[config.mk]
export PLATFORM = asap7
export DESIGN_NAME = video_sync_decoder
export DESIGN_NICKNAME = d
export VERILOG_FILES = /design/src/rtl/video_pkg.sv /design/src/rtl/video_frame_crc.sv /design/src/rtl/video_sync_decoder.sv
export SDC_FILE = /design/constraint.sdc
export NUM_CORES = 1
export LEC_CHECK = 0
export ABC_CLOCK_PERIOD_IN_PS = 952
export BUFFER_PORTS_ARGS = -buffer_cell BUFx2_ASAP7_75t_R
export CORE_ASPECT_RATIO = 1.1
export CORE_UTILIZATION = 55
export CORNER = TC
export CTS_BUF_LIST = BUFx16f_ASAP7_75t_R
export DETAILED_ROUTE_END_ITERATION = 12
export MAX_ROUTING_LAYER = M5
export PLACE_DENSITY = 0.86
export SLEW_MARGIN = 20
export SYNTH_ARGS = -nofsm -noshare
export SYNTH_HDL_FRONTEND = slang
export SYNTH_HIERARCHICAL = 1
export SYNTH_MINIMUM_KEEP_SIZE = 0
export SYNTH_SLANG_ARGS = --single-unit
[constraint.sdc]
# times in ps, capacitances in fF
create_clock -name clk -period 952 [get_ports clk]
set_input_delay 0 -clock clk [delete_from_list [all_inputs] [get_ports clk]]
set_output_delay 0 -clock clk [all_outputs]
set_load 1 [all_outputs]
[src/rtl/video_pkg.sv]
// Shared definitions for the video sync decoder: widths, FSM encoding, CRC constants
// and the saturating / CRC step helpers used by the datapath.
package video_pkg;

    localparam int COORD_W = 16;
    localparam int COLOR_W = 4;
    localparam int PIXEL_W = 3 * COLOR_W;

    localparam logic [15:0] CRC_POLY = 16'h1021;
    localparam logic [15:0] CRC_INIT = 16'hFFFF;

    typedef enum logic [1:0] {
        SEARCH  = 2'd0,
        MEASURE = 2'd1,
        LOCKED  = 2'd2
    } sync_state_e;

    function automatic logic [COORD_W-1:0] sat_inc(input logic [COORD_W-1:0] v);
        return (v == '1) ? v : v + 1'b1;
    endfunction

    // One pixel word per call, MSB first, non-reflected CCITT form.
    function automatic logic [15:0] crc16_step(input logic [15:0]        crc,
                                               input logic [PIXEL_W-1:0] word);
        logic [15:0] c;
        c = crc;
        for (int i = PIXEL_W - 1; i >= 0; i--) begin
            if (c[15] ^ word[i]) c = {c[14:0], 1'b0} ^ CRC_POLY;
            else                 c = {c[14:0], 1'b0};
        end
        return c;
    endfunction

endpackage

[src/rtl/video_frame_crc.sv]
// Per-frame CRC-16 accumulator over active pixels; result latched on each frame edge.
// Only instantiated when VIDEO_SYNC_DECODER_CRC_EN is defined.
module video_frame_crc
    import video_pkg::*;
(
    input  logic               clk,
    input  logic               reset,
    input  logic               pix_vld,
    input  logic [PIXEL_W-1:0] pix,
    input  logic               frame_edge,
    output logic [15:0]        frame_crc,
    output logic               frame_crc_valid
);

    logic [15:0] acc_q, acc_d;
    logic [15:0] crc_q, crc_d;
    logic        vld_q, vld_d;
    logic [15:0] seed;

    always_comb begin
        // A pixel coincident with the frame edge starts the new frame's CRC.
        seed  = frame_edge ? CRC_INIT : acc_q;
        acc_d = pix_vld ? crc16_step(seed, pix) : seed;
        crc_d = frame_edge ? acc_q : crc_q;
        vld_d = frame_edge;
    end

    always_ff @(posedge clk or posedge reset) begin
        if (reset) begin
            acc_q <= CRC_INIT;
            crc_q <= '0;
            vld_q <= 1'b0;
        end else begin
            acc_q <= acc_d;
            crc_q <= crc_d;
            vld_q <= vld_d;
        end
    end

    assign frame_crc       = crc_q;
    assign frame_crc_valid = vld_q;

endmodule

[src/rtl/video_sync_decoder.sv]
// Recovers x/y for a raw sync/de/RGB stream, measures active geometry and declares lock.
// Optional per-frame CRC output enabled by VIDEO_SYNC_DECODER_CRC_EN.
module video_sync_decoder
    import video_pkg::*;
#(
    parameter bit HSYNC_ACTIVE_HIGH = 1'b1,
    parameter bit VSYNC_ACTIVE_HIGH = 1'b1,
    parameter int LOCK_FRAMES       = 2,
    parameter int TIMEOUT_LOG2      = 22
) (
    input  logic               clk,
    input  logic               reset,
    input  logic               hsync,
    input  logic               vsync,
    input  logic               de,
    input  logic [COLOR_W-1:0] r_in,
    input  logic [COLOR_W-1:0] g_in,
    input  logic [COLOR_W-1:0] b_in,
    output logic [COORD_W-1:0] x,
    output logic [COORD_W-1:0] y,
    output logic               pixel_valid,
    output logic [COLOR_W-1:0] r,
    output logic [COLOR_W-1:0] g,
    output logic [COLOR_W-1:0] b,
    output logic               frame_start,
    output logic [COORD_W-1:0] active_width,
    output logic [COORD_W-1:0] active_height,
    output logic               locked
`ifdef VIDEO_SYNC_DECODER_CRC_EN
    ,
    output logic [15:0]        frame_crc,
    output logic               frame_crc_valid
`endif
);

    localparam logic [COORD_W-1:0] LOCK_TARGET = 16'(LOCK_FRAMES - 1);

    logic               hs_p1_q, hs_p1_d, vs_p1_q, vs_p1_d, de_p1_q, de_p1_d;
    logic [PIXEL_W-1:0] rgb_p1_q, rgb_p1_d;
    logic               vs_p2_q, vs_p2_d;
    logic [COORD_W-1:0] x_q, x_d, y_q, y_d;
    logic               pv_q, pv_d, fs_q, fs_d;
    logic [PIXEL_W-1:0] rgb_q, rgb_d;
    logic [COORD_W-1:0] line_cnt_q, line_cnt_d, first_len_q, first_len_d;
    logic               first_seen_q, first_seen_d, incons_q, incons_d;
    logic [COORD_W-1:0] cand_w_q, cand_w_d, cand_h_q, cand_h_d;
    logic [COORD_W-1:0] match_cnt_q, match_cnt_d;
    logic [COORD_W-1:0] aw_q, aw_d, ah_q, ah_d;
    logic               locked_q, locked_d;
    logic [TIMEOUT_LOG2-1:0] tmo_q, tmo_d;
    sync_state_e        state_q, state_d;

    logic               vs_edge, de_fall, tmo_expired;
    logic [COORD_W-1:0] line_len, frame_w, frame_h;
    logic               frame_valid, frame_match, lock_now, lock_lost;
    logic               unused_hsync;

    assign unused_hsync = hs_p1_q;

    // Stage 1 -> stage 2 boundary: event detection on the registered, polarity-normalised inputs.
    assign vs_edge     = vs_p1_q & ~vs_p2_q;
    assign de_fall     = pv_q & ~de_p1_q;
    assign line_len    = sat_inc(x_q);
    assign tmo_expired = (tmo_q == '1) & ~vs_edge;

    // A line ending on the vsync edge still belongs to the frame being closed.
    assign frame_w     = first_seen_q ? first_len_q : (de_fall ? line_len : '0);
    assign frame_h     = de_fall ? sat_inc(line_cnt_q) : line_cnt_q;
    assign frame_valid = ~(incons_q | (de_fall & first_seen_q & (line_len != first_len_q)))
                         & (frame_w != '0) & (frame_h != '0);
    assign frame_match = frame_valid & (frame_w == cand_w_q) & (frame_h == cand_h_q);
    assign lock_now    = (LOCK_FRAMES == 1) ? frame_valid
                                            : (frame_match & (sat_inc(match_cnt_q) == LOCK_TARGET));
    assign lock_lost   = tmo_expired | (de_fall & (line_len != aw_q)) | (vs_edge & (frame_h != ah_q));

    always_comb begin
        hs_p1_d  = HSYNC_ACTIVE_HIGH ? hsync : ~hsync;
        vs_p1_d  = VSYNC_ACTIVE_HIGH ? vsync : ~vsync;
        de_p1_d  = de;
        rgb_p1_d = {r_in, g_in, b_in};
        vs_p2_d  = vs_p1_q;

        x_d   = de_p1_q ? (pv_q ? sat_inc(x_q) : '0) : x_q;
        y_d   = de_p1_q ? (vs_edge ? '0 : line_cnt_q) : y_q;
        pv_d  = de_p1_q;
        rgb_d = de_p1_q ? rgb_p1_q : '0;
        fs_d  = vs_edge;

        line_cnt_d   = vs_edge ? '0 : (de_fall ? sat_inc(line_cnt_q) : line_cnt_q);
        tmo_d        = vs_edge ? '0 : tmo_q + 1'b1;
        first_len_d  = first_len_q;
        first_seen_d = first_seen_q;
        incons_d     = incons_q;
        if (de_fall) begin
            if (!first_seen_q) begin
                first_len_d  = line_len;
                first_seen_d = 1'b1;
            end else if (line_len != first_len_q) begin
                incons_d = 1'b1;
            end
        end
        if (vs_edge) begin
            first_len_d  = '0;
            first_seen_d = 1'b0;
            incons_d     = 1'b0;
        end
    end

    always_comb begin
        state_d     = state_q;
        locked_d    = locked_q;
        aw_d        = aw_q;
        ah_d        = ah_q;
        cand_w_d    = cand_w_q;
        cand_h_d    = cand_h_q;
        match_cnt_d = match_cnt_q;
        case (state_q)
            SEARCH: begin
                if (vs_edge) begin
                    state_d     = MEASURE;
                    cand_w_d    = '0;
                    cand_h_d    = '0;
                    match_cnt_d = '0;
                end
            end
            MEASURE: begin
                if (tmo_expired) begin
                    state_d = SEARCH;
                end else if (vs_edge) begin
                    if (lock_now) begin
                        state_d  = LOCKED;
                        locked_d = 1'b1;
                        aw_d     = frame_w;
                        ah_d     = frame_h;
                    end else if (frame_match) begin
                        match_cnt_d = sat_inc(match_cnt_q);
                    end else begin
                        cand_w_d    = frame_w;
                        cand_h_d    = frame_h;
                        match_cnt_d = '0;
                    end
                end
            end
            LOCKED: begin
                if (lock_lost) begin
                    state_d  = SEARCH;
                    locked_d = 1'b0;
                end
            end
            default: begin
                state_d  = SEARCH;
                locked_d = 1'b0;
            end
        endcase
    end

    always_ff @(posedge clk or posedge reset) begin
        if (reset) begin
            hs_p1_q      <= 1'b0;
            vs_p1_q      <= 1'b0;
            de_p1_q      <= 1'b0;
            rgb_p1_q     <= '0;
            vs_p2_q      <= 1'b0;
            x_q          <= '0;
            y_q          <= '0;
            pv_q         <= 1'b0;
            rgb_q        <= '0;
            fs_q         <= 1'b0;
            line_cnt_q   <= '0;
            first_len_q  <= '0;
            first_seen_q <= 1'b0;
            incons_q     <= 1'b0;
            cand_w_q     <= '0;
            cand_h_q     <= '0;
            match_cnt_q  <= '0;
            aw_q         <= '0;
            ah_q         <= '0;
            locked_q     <= 1'b0;
            tmo_q        <= '0;
            state_q      <= SEARCH;
        end else begin
            hs_p1_q      <= hs_p1_d;
            vs_p1_q      <= vs_p1_d;
            de_p1_q      <= de_p1_d;
            rgb_p1_q     <= rgb_p1_d;
            vs_p2_q      <= vs_p2_d;
            x_q          <= x_d;
            y_q          <= y_d;
            pv_q         <= pv_d;
            rgb_q        <= rgb_d;
            fs_q         <= fs_d;
            line_cnt_q   <= line_cnt_d;
            first_len_q  <= first_len_d;
            first_seen_q <= first_seen_d;
            incons_q     <= incons_d;
            cand_w_q     <= cand_w_d;
            cand_h_q     <= cand_h_d;
            match_cnt_q  <= match_cnt_d;
            aw_q         <= aw_d;
            ah_q         <= ah_d;
            locked_q     <= locked_d;
            tmo_q        <= tmo_d;
            state_q      <= state_d;
        end
    end

    assign x             = x_q;
    assign y             = y_q;
    assign pixel_valid   = pv_q;
    assign {r, g, b}     = rgb_q;
    assign frame_start   = fs_q;
    assign active_width  = aw_q;
    assign active_height = ah_q;
    assign locked        = locked_q;

`ifdef VIDEO_SYNC_DECODER_CRC_EN
    video_frame_crc u_crc (
        .clk             (clk),
        .reset           (reset),
        .pix_vld         (de_p1_q),
        .pix             (rgb_p1_q),
        .frame_edge      (vs_edge),
        .frame_crc       (frame_crc),
        .frame_crc_valid (frame_crc_valid)
    );
`endif

endmodule

Word-level counts from Yosys, hierarchy flattened
Cells that the tools add are included.

Add/sub/neg operators: 4. Equality and inequality tests: 22. Multiplexer cells: 47. Bitwise gates (word level): 21. Reductions and logical operators: 14.

Operators by type and width (number): 2-to-1 mux 16 bit (25); case mux 16 bit (2 select lines) (3); adder 16 x 1 -> 16 bit (second input constant) (3); equality test 16 bit (second input constant) (3); inequality test 16 bit (3); equality test 16 bit (2); nonzero test 16 bit (2); adder 22 x 1 -> 22 bit (second input constant) (1); equality test 22 bit (second input constant) (1); 2-to-1 mux 22 bit (1); equality test 16 x 1 -> 1 bit (second input constant) (1); inequality test 2 bit (second input constant) (8); AND 1 bit (12); 2-to-1 mux 12 bit (1); 2-to-1 mux 1 bit (10); 2-to-1 mux 2 bit (5); AND reduction 5 bit (2); AND reduction 4 bit (2); nonzero test 2 bit (4); inequality test 3 bit (second input constant) (2); NOT 1 bit (6); case mux 2 bit (3 select lines) (1); AND reduction 6 bit (1); bitwise OR 1 bit (3); 6 further kinds (6).

Bits in registers: 200. Input port bits: 17. Output and inout bits: 79. Word-level logic and storage cells: 129.

Logic depth before layout (Yosys ltp)
Gate-level depths: netlist of run 1.

Word-level depth: 15. Gate-level depth with buffers: 16.

Worst setup path after synthesis of run 1
Ideal clock, no wire load.

Kind: register to register. From: register line_cnt_q[5]. To: register cand_h_q[15]. Arrival time: 517.0 ps. Data required time: 923.6 ps. Setup slack: 406.6 ps. Cell stages (with the launch flop): 14. Path buffers: 3. Clock period less this slack: 545.4 ps. Cell sequence: DFFASRHQNx1 OR3x1 BUFx2 OR5x1 OR3x1 XOR2x2 OA22x2 AND5x1 AND4x1 AND5x1 BUFx6f NOR2x2 BUFx3 OAI21x1.

Longest elaborated chain between the ends: 10. Elaborated cells on any way between the ends: 18. Classes of those cells: add/sub: 1; eq/ne: 4; mux: 7; bitwise: 4; reduce/logical: 2.

RTL lines: from (decl) (RTL line video_sync_decoder.sv:44) `logic [COORD_W-1:0] line_cnt_q, line_cnt_d, first_len_q, first_len_d;`; from (signal assigned) (RTL line video_sync_decoder.sv:192) `line_cnt_q <= line_cnt_d;`; adder 16 x 1 -> 16 bit / equality test 16 bit (equally long branches) (RTL line video_pkg.sv:19) `return (v == '1) ? v : v + 1'b1;`; 2-to-1 mux 16 bit; 2-to-1 mux 16 bit (*); nonzero test 16 bit (RTL line video_sync_decoder.sv:70) `& (frame_w != '0) & (frame_h != '0);`; AND 1 bit (RTL line video_sync_decoder.sv:70); AND 1 bit (2 in series) (RTL line video_sync_decoder.sv:71) `assign frame_match = frame_valid & (frame_w == cand_w_q) & (frame_h == cand_h_q);`; AND 1 bit (RTL line video_sync_decoder.sv:73) `: (frame_match & (sat_inc(match_cnt_q) == LOCK_TARGET));`; inequality test 2 bit (no source line); AND reduction 6 bit (no source line); to (signal assigned) (RTL line video_sync_decoder.sv:197) `cand_h_q <= cand_h_d;`; to (decl) (RTL line video_sync_decoder.sv:46) `logic [COORD_W-1:0] cand_w_q, cand_w_d, cand_h_q, cand_h_d;`.

Mark *: on every way between the ends. The rest lies on a longest branch, timed or not. The select of a mux whose other input is x is not followed. A chain may end at the register's enable or synchronous reset.

Final worst setup path of run 1
From: register pv_q (netlist: pixel_valid). To: register cand_h_q[14].

Longest elaborated chain between the ends: 12. Elaborated cells on any way between the ends: 25. Classes of those cells: eq/ne: 4; mux: 8; bitwise: 10; reduce/logical: 3.

RTL lines: from (decl) (RTL line video_sync_decoder.sv:42) `logic pv_q, pv_d, fs_q, fs_d;`; from (signal assigned) (RTL line video_sync_decoder.sv:189) `pv_q <= pv_d;`; AND 1 bit (*) (RTL line video_sync_decoder.sv:62) `assign de_fall = pv_q & ~de_p1_q;`; parallel branches: the longest is 11 deep, another holds 2-to-1 mux 16 bit.

Every way passes the cells marked *. The select of a mux whose other input is x is not followed.

==> summary.txt, run 1 <==
Multi-input combinational cell area -> 86.6 um^2
XOR/XNOR Fraction of Synth Area -> 0.0802
CTS tree -> built
Syn Std Cell Area -> 174 um^2
Unrepaired setup endpoints after global routing -> false
GRT overflow -> 0
Power density cells -> 2930 nW/um^2
Worst skew pair latency -> 66 ps
Placed inst area -> 189 um^2
Setup tns final -> 0 ps
Setup violators final -> 0
Pin count of the biggest net entering global routing -> 113
Peak supply drop -> 2.20 mV
Critical Path AT -> 821 ps
First-pass GRT wire length -> 5950 um
Leading area contributor after synthesis -> DFFASRHQNx1
Power, Total -> 592 uW
Crit path cell chain -> INVx1 -> AND3x1 -> AND4x1 -> AO221x1 -> XOR2x2 -> AND5x1 -> AND4x1 -> AND5x1 -> BUFx3 -> NOR2x2 -> OA21x2
Worst-Margin Slew -> 245 ps
Final hold violation count -> 0
WS Path Type -> reg2reg
Flops & latches, synth -> 200
HPWL Detailed -> 2570 um
Simple-gate share of the synthesized area -> 0.225
Min cycle time layout -> 769 ps
Main synth FF type -> DFFASRHQNx1
Synthesized area per cell -> 0.143 um^2
Placer Congestion -> 0.704
Pre-CTS setup slack -> 214 ps
Layout fillers -> 1428
# Post-CTS Setup Buffers -> 0
Max Clk Rate -> 1.30 GHz
PnR worst setup slack -> 183 ps
FP Rows -> 68
DR WL/cell -> 2.27 um
Final Max Tran Viols -> 0
Detail Route Antenna Nets -> 0
Post-synthesis adder-cell area fraction -> 0
Post-Layout Inst Area -> 202 um^2
CP peak stage delay -> 99 ps
Vias per cell -> 7.68
Share of cells above drive strength 1 -> 0.307
Compound-Gate Fraction of Synth Area -> 0.192
Slew HR -> 0.234
Most numerous cell in the Yosys netlist -> DFFASRHQNx1
Initial DRC count -> 442
CP Launch Type -> flop
# IOs -> 96
Vias in the first global route -> 11400
First drt pass iteration count -> 4
Period Utilization, post-route -> 0.808
Clock skew -> 11.0 ps
Final wirelength -> 3780 um
Buffers on Ports -> 94
Crit Path Max Fanout -> 33
Final #Nets -> 1537
Storage element area -> 75.8 um^2
DR vias -> 12800
Die height -> 20.7 um
CP max-delay cell -> AND4x1
Clock sink total -> 200
Cells after Synth -> 1213
Status -> completed
Hold Crit Class -> in2reg
Remaining DRCs -> 0
Yosys top cell area share -> 0.436
Largest family of logic cells by synthesized area -> simple AND/OR/NAND/NOR gates
Core ar. -> 310 um^2
Top cells by count, synth -> DFFASRHQNx1 (200), INVx1 (130), OR3x1 (100)
Root buf cell -> BUFx16f
Cells after DPL -> 1575
# diodes -> 0
Critical Path End Type -> flop
Synth area leaders -> DFFASRHQNx1 (44%), XNOR2x2 (5.4%), OR3x1 (5.0%), OAI21x1 (3.8%), AO21x1 (3.7%)
Leakage -> 0.158 uW
Synth async-reset ratio -> 1.00
Max-Cap Viols -> 0
Clock Pin Slew Worst Setup and Hold Paths -> 15 ps
Worst EP required -> 1003 ps
Initial core utilization -> 0.561
Distinct cells, synth -> 41
H-tree Lvls -> 4
CTS buffer count -> 17
Die width -> 19.0 um
Die area -> 392 um^2
Final Non-Filler Cells -> 1669
Layout area overhead -> 16.1%
Seq/Total Area, Yosys -> 0.436
Synth Warn # -> 32
CTS Buffer Depth -> 2
GR Util All Layers -> 0.152
## per-stage QoR
stage	hold WS, ps	utilization
2_1_floorplan	-10.4	-
3_3_place_gp	5.45	0.608
6_report	4.08	0.651
4_1_cts	0.937	0.648
3_5_place_dp	5.49	0.608
5_1_grt	3.86	0.651
## path summary, 6_finish.rpt
| path | startpoint | endpoint | slack (ps) | cells past startpoint |
|---|---|---|---|---|
| max | pixel_valid | cand_h_q[14] | 183 | 11 |
| min reg2reg | rgb_p1_q[9] | rgb_q[9] | 48 | 1 |
| max reg2reg | pixel_valid | cand_h_q[14] | 183 | 11 |
| max in group asynchronous | reset | y[1] | 809 | 7 |
| min | g_in[2] | rgb_p1_q[6] | 4 | 5 |
| min in group asynchronous | reset | cand_w_q[8] | 11 | 6 |
## state kept, by name (all words and copies together), names as in the netlist, 2 cells and up
name	cells
rgb_q	12
rgb_p1_q	12
active_width	16
cand_w_q	16
cand_h_q	16
tmo_q	22
active_height	16
state_q	2
x	16
y	16
line_cnt_q	16
first_len_q	16
match_cnt_q	16
## kinds of logic after synthesis
family | count (synthesis)
flip-flops | 200
XOR/XNOR | 87
buffers and inverters | 207
AO/OA/AOI/OAI | 298
other | 1
AND/OR/NAND/NOR | 420
## power by group
group / switching, uW / internal (uW)
Clock: 114 / 133
Combinational: 72.7 / 73.1
Sequential: 16.9 / 183
Total: 204 / 389
## critical path, delay by kind of cell, from the launching register on
| kind | cells | cell delay, ps |
|---|---|---|
| AND/OR/NAND/NOR | 6 | 403 |
| AO/OA/AOI/OAI | 2 | 106 |
| buffers and inverters | 2 | 100 |
| flip-flops | 1 | 95 |
| XOR/XNOR | 1 | 29 |
## routing by layer
metal / vias to the layer above / wire [um] / GRT usage
M1: 4599 / - / -
M2: 7039 / 1220 / 0.270
M3: 1081 / 1970 / 0.247
M4: 107 / 492 / 0.0240
M5: 0 / 98 / 0.0248
M6: 0 / 0 / -
M7: - / 0 / -
## cells in the final DEF, fill, tap and decap left out, drive strengths merged
| master | synthesis | routed |
|---|---|---|
| OA22 | 2 | 2 |
| NAND2 | 74 | 74 |
| NOR2 | 39 | 39 |
| AND2 | 43 | 43 |
| AOI22 | 2 | 2 |
| OA21 | 63 | 63 |
| OR3 | 100 | 100 |
| AO222 | 1 | 1 |
| INV | 131 | 140 |
| XOR2 | 28 | 28 |
| AOI211 | 1 | 1 |
| AOI21 | 13 | 13 |
| AO21 | 74 | 74 |
| NAND3 | 3 | 3 |
| AO32 | 15 | 15 |
| AOI221 | 1 | 1 |
| OAI22 | 8 | 8 |
| AND3 | 44 | 44 |
| AO31 | 3 | 3 |
| DFFASRHQN | 200 | 200 |
| AO22 | 18 | 18 |
| XNOR2 | 59 | 59 |
| AO221 | 5 | 5 |
| NOR3 | 9 | 9 |
| TIEHI | 1 | 200 |
| CKINVDC | 0 | 6 |
| OA31 | 3 | 3 |
| OA221 | 1 | 1 |
| OR4 | 23 | 23 |
| AND4 | 21 | 21 |
| AND5 | 16 | 16 |
| OAI21 | 57 | 57 |
| OA211 | 30 | 30 |
| BUF | 76 | 182 |
| OR2 | 36 | 36 |
| OR5 | 12 | 12 |
| OA33 | 1 | 1 |
## repair_timing
item                      4_1_cts  5_1_grt
resized for setup               0        0
hold buffers                   57        3
hold endpoints to repair      102       43
## cell type report
class / instances / area share
multi-input cells: 805 / 0.429
flip-flops and latches: 200 / 0.375
repair buffers: 165 / 0.0638
tie cells: 200 / 0.0433
inverters: 131 / 0.0286
clock buffers: 17 / 0.0270
well taps: 136 / 0.0196
clock inverters: 15 / 0.0139
Note: power is estimated with default switching activity, not from simulation.
==> run 2, diff against run 1 <==
Settings changed: ABC_CLOCK_PERIOD_IN_PS 952 to 700, PLACE_DENSITY 0.86 to 0.88.
Clock period 952 ps to 700 ps, I/O delays scaled along.
==> summary.txt, run 2 (synthesis results as in run 1) <==
Status -> finished with violations (was completed)
Failing checks -> negative hold slack, max-slew violations
Layout area overhead -> 17.0% (was 16.1%)
Worst-Margin Slew -> 390 ps (was 245 ps)
First-pass GRT wire length -> 6090 um (was 5950 um)
Initial DRC count -> 483 (was 442)
Final wirelength -> 3860 um (was 3780 um)
Worst EP required -> 740 ps (was 1003 ps)
Leakage -> 0.161 uW (was 0.158 uW)
CTS Buffer Depth -> 2 (unchanged)
Initial core utilization -> 0.561 (unchanged)
Power density cells -> 3970 nW/um^2 (was 2930 nW/um^2)
DR vias -> 13000 (was 12800)
WP buf/inv -> 0 (was 2)
Max reg flops -> 22 (unchanged)
Buffers on Ports -> 94 (unchanged)
GR Util All Layers -> 0.156 (was 0.152)
Setup tns final -> 0 ps (unchanged)
Crit path cell chain -> OR5x1 -> OR4x1 -> OR3x1 -> AO32x1 -> OR5x1 -> OR3x1 -> AND3x1 -> AND5x1 -> NOR2x2 -> OA21x2 (was INVx1 -> AND3x1 -> AND4x1 -> AO221x1 -> XOR2x2 -> AND5x1 -> AND4x1 -> AND5x1 -> BUFx3 -> NOR2x2 -> OA21x2)
HPWL Detailed -> 2660 um (was 2570 um)
Final hold violation count -> 2 (was 0)
Period Utilization, post-route -> 0.956 (was 0.808)
Critical Path AT -> 709 ps (was 821 ps)
CP peak stage delay -> 94 ps (was 99 ps)
Layout fillers -> 1328 (was 1428)
CTS tree -> built (unchanged)
Vias per cell -> 7.72 (was 7.68)
Final Util -> 0.656 (was 0.651)
Min cycle time layout -> 669 ps (was 769 ps)
Most frequent cells in the layout -> DFFASRHQNx1 (200), TIEHIx1 (200), BUFx2 (153), INVx1 (130), OR3x1 (100) (was DFFASRHQNx1 (200), TIEHIx1 (200), BUFx2 (154), INVx1 (129), OR3x1 (100))
Register bank with the most flops -> tmo_q (unchanged)
CP Launch Type -> flop (unchanged)
Clock sink total -> 200 (unchanged)
Final Max Tran Viols -> 81 (was 0)
# IOs -> 96 (unchanged)
Critical Path End Type -> flop (unchanged)
Remaining DRCs -> 0 (unchanged)
Crit Path Max Fanout -> 33 (unchanged)
Root buf cell -> BUFx16f (unchanged)
Die area -> 392 um^2 (unchanged)
Detail Route Antenna Nets -> 0 (unchanged)
Worst r2r src -> x[1] (was pixel_valid)
Clock skew -> 8.06 ps (was 11.0 ps)
CP max-delay cell -> NOR2x2 (was AND4x1)
Clock Pin Slew Worst Setup and Hold Paths -> 15 ps (about the same)
Hold slack -> -0.0488 ps (was 4.08 ps)
DR WL/cell -> 2.29 um (was 2.27 um)
Core ar. -> 310 um^2 (unchanged)
GRT overflow -> 0 (unchanged)
Crit path max-delay family -> simple AND/OR/NAND/NOR gates (unchanged)
Vias in the first global route -> 11600 (was 11400)
Share of cells above drive strength 1 -> 0.313 (was 0.307)
Placer Congestion -> 0.718 (was 0.704)
Max Clk Rate -> 1.49 GHz (was 1.30 GHz)
Unrepaired setup endpoints after global routing -> false (unchanged)
Crit. path cell count -> 10 (was 11)
FP Rows -> 68 (unchanged)
Post-CTS sizing -> 0 (unchanged)
Worst skew pair latency -> 63 ps (was 66 ps)
WS Path Type -> reg2reg (unchanged)
First drt pass iteration count -> 4 (unchanged)
H-tree Lvls -> 4 (unchanged)
Pin count of the biggest net entering global routing -> 111 (was 113)
Die height -> 20.7 um (unchanged)
Setup violators final -> 0 (unchanged)
Slew HR -> -0.217 (was 0.234)
Die width -> 19.0 um (unchanged)
Worst r2r path cells -> 10 (was 11)
# diodes -> 0 (unchanged)
Hold Crit Class -> in2async (was in2reg)
CP startpoint -> x[1] (was pixel_valid)
Max-Cap Viols -> 0 (unchanged)
Peak supply drop -> 2.73 mV (was 2.20 mV)
CTS buffer count -> 17 (unchanged)
Final #Nets -> 1552 (was 1537)
[run 2: layer usage]
layer,vias up,wire length (um),track usage
M7,-,0,-
M6,0,0,-
M5,0,105,0.0301
M4,101,496,0.0293
M3,1134,2050,0.255
M2,7144,1210,0.269
M1,4629,-,-
[run 2: worst paths after layout]
check,to,slack [ps]
worst max-delay path,cand_w_q[8],31
worst min-delay path,active_width[4],-0.05
worst max register to register,cand_w_q[8],31
worst min register to register,rgb_q[1],44
max in group asynchronous,active_width[11],471
min in group clk,vs_p1_q,5
[run 2: final cells by class]
type,count,area (um^2),area share
Clock buffer,17,5.45,0.0268
Clock inverter,15,2.78,0.0137
Inverter,131,5.79,0.0284
Multi-Input combinational cell,805,86.6,0.426
Sequential cell,200,75.8,0.373
Tap cell,136,3.97,0.0195
Tie cell,200,8.75,0.0430
Timing Repair Buffer,180,14.3,0.0704
[run 2: metrics by stage]
stage,instances,power [uW],hold WS (ps),setup WS [ps],cell area (um^2)
floorplan,1412,435,-10.4,152,183
global placement,1591,464,5.45,54.4,190
detailed placement,1591,467,5.49,45.2,190
CTS,1680,805,1.65,42.4,203
global route,1684,828,1.44,21.1,203
finish,1684,808,-0.0488,31.0,203
[run 2: what timing repair did]
item / in CTS / in global routing
hold buffers: 57 / 2
endpoints found under the hold margin: 104 / 19
setup buffers: 0 / 0
[run 2: where the power goes]
part	internal [uW]	switching, uW	total (uW)
sequential	248	21.7	270
combinational	101	101	202
clock	181	155	336
total	530	278	808
[run 2: tightest hold or removal path, stage by stage]
cell   delay (ps)
BUFx2          15
BUFx2          17
BUFx2          17
BUFx2          20
INVx4          22
==> run 3, diff against run 2 <==
==> constraint.sdc (replaced) <==
# times in ps, capacitances in fF
create_clock -name clk -period 700 [get_ports clk]
set_input_delay 70 -clock clk [delete_from_list [all_inputs] [get_ports clk]]
set_output_delay 70 -clock clk [all_outputs]
set_load 1 [all_outputs]
==> summary.txt, run 3 (synthesis results as in run 1) <==
Status -> completed (was finished with violations)
Crit path cell chain -> OR5x1 -> OR4x1 -> OR3x1 -> NAND2x1 -> XOR2x2 -> AND5x1 -> AO31x2 -> AND5x1 -> NOR2x2 -> OA21x2 (was OR5x1 -> OR4x1 -> OR3x1 -> AO32x1 -> OR5x1 -> OR3x1 -> AND3x1 -> AND5x1 -> NOR2x2 -> OA21x2)
DR vias -> 12800 (was 13000)
Peak supply drop -> 2.98 mV (was 2.73 mV)
Crit Path Max Fanout -> 33 (unchanged)
Max-Cap Viols -> 0 (unchanged)
Final Non-Filler Cells -> 1626 (was 1684)
CTS Buffer Depth -> 2 (unchanged)
Worst skew pair latency -> 63 ps (about the same)
Final hold violation count -> 0 (was 2)
Register bank with the most flops -> tmo_q (unchanged)
Crit. path cell count -> 10 (unchanged)
WS Path Type -> reg2reg (unchanged)
# diodes -> 0 (unchanged)
Initial core utilization -> 0.561 (unchanged)
Seq pwr share -> 0.336 (was 0.334)
Worst EP required -> 752 ps (was 740 ps)
Placer Congestion -> 0.707 (was 0.718)
Die area -> 392 um^2 (unchanged)
# IOs -> 96 (unchanged)
Max Clk Rate -> 1.51 GHz (was 1.49 GHz)
CTS buffer count -> 17 (unchanged)
CP max-delay cell -> NOR2x2 (unchanged)
Die width -> 19.0 um (unchanged)
Buffers on Ports -> 94 (unchanged)
M3 routed WL -> 1960 um (was 2050 um)
Layout area overhead -> 14.5% (was 17.0%)
Internal -> 526 uW (was 530 uW)
Critical Path Most Common Cell -> AND5x1
Vias in the first global route -> 11200 (was 11600)
Leakage -> 0.157 uW (was 0.161 uW)
Worst R2R Setup Slack -> 36 ps (was 31 ps)
P_sw -> 275 uW (was 278 uW)
Die height -> 20.7 um (unchanged)
Clock sink total -> 200 (unchanged)
Setup tns final -> 0 ps (unchanged)
Post-CTS sizing -> 0 (unchanged)
Final #Nets -> 1494 (was 1552)
Crit path max-delay family -> simple AND/OR/NAND/NOR gates (unchanged)
Worst r2r path cells -> 10 (unchanged)
Share of cells above drive strength 1 -> 0.287 (was 0.313)
M4 Wirelength -> 477 um (was 496 um)
Initial DRC count -> 396 (was 483)
Slew HR -> 0.444 (was -0.217)
Period Utilization, post-route -> 0.949 (was 0.956)
# Post-CTS Setup Buffers -> 0 (unchanged)
Remaining DRCs -> 0 (unchanged)
GRT overflow -> 0 (unchanged)
First-pass GRT wire length -> 5800 um (was 6090 um)
Final Max Tran Viols -> 0 (was 81)
HPWL Detailed -> 2590 um (was 2660 um)
Hold slack -> 8.54 ps (was -0.0488 ps)
WP buf/inv -> 0 (unchanged)
Critical Path AT -> 716 ps (was 709 ps)
GR Util All Layers -> 0.149 (was 0.156)
CP peak stage delay -> 89 ps (was 94 ps)
Clock skew -> 7.01 ps (was 8.06 ps)
Switching share of power -> 0.344 (about the same)
Power density cells -> 4020 nW/um^2 (was 3970 nW/um^2)
Clk pwr share -> 0.419 (was 0.415)
Detail Route Antenna Nets -> 0 (unchanged)
Critical Path End Type -> flop (unchanged)
Hold depth -> 1
Worst-Margin Slew -> 178 ps (was 390 ps)
Cts hold-fix bufs -> 0 (was 57)
Power, Total -> 801 uW (was 808 uW)
DR WL/cell -> 2.29 um (about the same)
Final wirelength -> 3730 um (was 3860 um)
Unrepaired setup endpoints after global routing -> false (unchanged)
Setup violators final -> 0 (unchanged)
Vias per cell -> 7.85 (was 7.72)
Max reg flops -> 22 (unchanged)
Layout fillers -> 1411 (was 1328)
Cells after DPL -> 1593 (was 1591)
Root buf cell -> BUFx16f (unchanged)
FP Rows -> 68 (unchanged)
Comb pwr share -> 0.245 (was 0.250)
Most frequent cells in the layout -> DFFASRHQNx1 (200), TIEHIx1 (200), INVx1 (130), OR3x1 (100), BUFx2 (94) (was DFFASRHQNx1 (200), TIEHIx1 (200), BUFx2 (153), INVx1 (130), OR3x1 (100))
First drt pass iteration count -> 6 (was 4)
Core ar. -> 310 um^2 (unchanged)
CTS tree -> built (unchanged)
Min cycle time layout -> 664 ps (was 669 ps)
WL M2 -> 1190 um (was 1210 um)
Pin count of the biggest net entering global routing -> 170 (was 111)
H-tree Lvls -> 4 (unchanged)
CP Launch Type -> flop (unchanged)
Hold Crit Class -> in2reg (was in2async)
Clock Pin Slew Worst Setup and Hold Paths -> 16 ps (was 15 ps)
-- run 3: per-layer routing --
metal,vias up,GRT usage,part of all wire
M7,-,-,0
M6,0,-,0
M5,0,0.0286,0.027
M4,101,0.0223,0.13
M3,1094,0.240,0.53
M2,7063,0.265,0.32
M1,4513,-,-
-- run 3: power by group through the flow --
stage / logic (uW) / clock network [uW] / registers, uW
after CTS: 194 / 336 / 269
after floorplan: 163 / 0 / 272
after global routing: 204 / 347 / 271
final: 196 / 336 / 270
after global placement: 191 / 0 / 273
after detailed placement: 193 / 0 / 274
-- run 3: stage by stage --
step	cell area, um^2	setup slack [ps]	util
6_report	199	35.7	0.642
5_1_grt	199	20.1	0.642
4_1_cts	199	46.8	0.640
3_5_place_dp	190	54.4	0.614
3_3_place_gp	190	57.0	0.614
2_1_floorplan	183	81.9	-
-- run 3: final cells by class --
cell class                      count  area [um^2]  area share
Clock buffer                       17         5.45      0.0274
Clock inverter                     15         2.81      0.0141
Inverter                          131         5.79      0.0291
Multi-Input combinational cell    805         86.6       0.435
Sequential cell                   200         75.8       0.381
Tap cell                          136         3.97      0.0199
Tie cell                          200         8.75      0.0439
Timing Repair Buffer              122         10.0      0.0502
-- run 3: final timing paths --
path,from,to
setup / recovery,x[2],cand_w_q[8]
hold / removal,vsync,vs_p1_q
setup reg to reg,x[2],cand_w_q[8]
hold reg to reg,rgb_p1_q[1],rgb_q[1]
max in group asynchronous,reset,rgb_p1_q[2]
min in group asynchronous,reset,active_width[6]
-- run 3: worst reg2reg max path, stage by stage, from the launching register on --
cell,delay (ps)
DFFASRHQNx1,79
OR5x1,78
OR4x1,81
OR3x1,64
NAND2x1,37
XOR2x2,28
AND5x1,42
AO31x2,28
AND5x1,70
NOR2x2,90
OA21x2,57
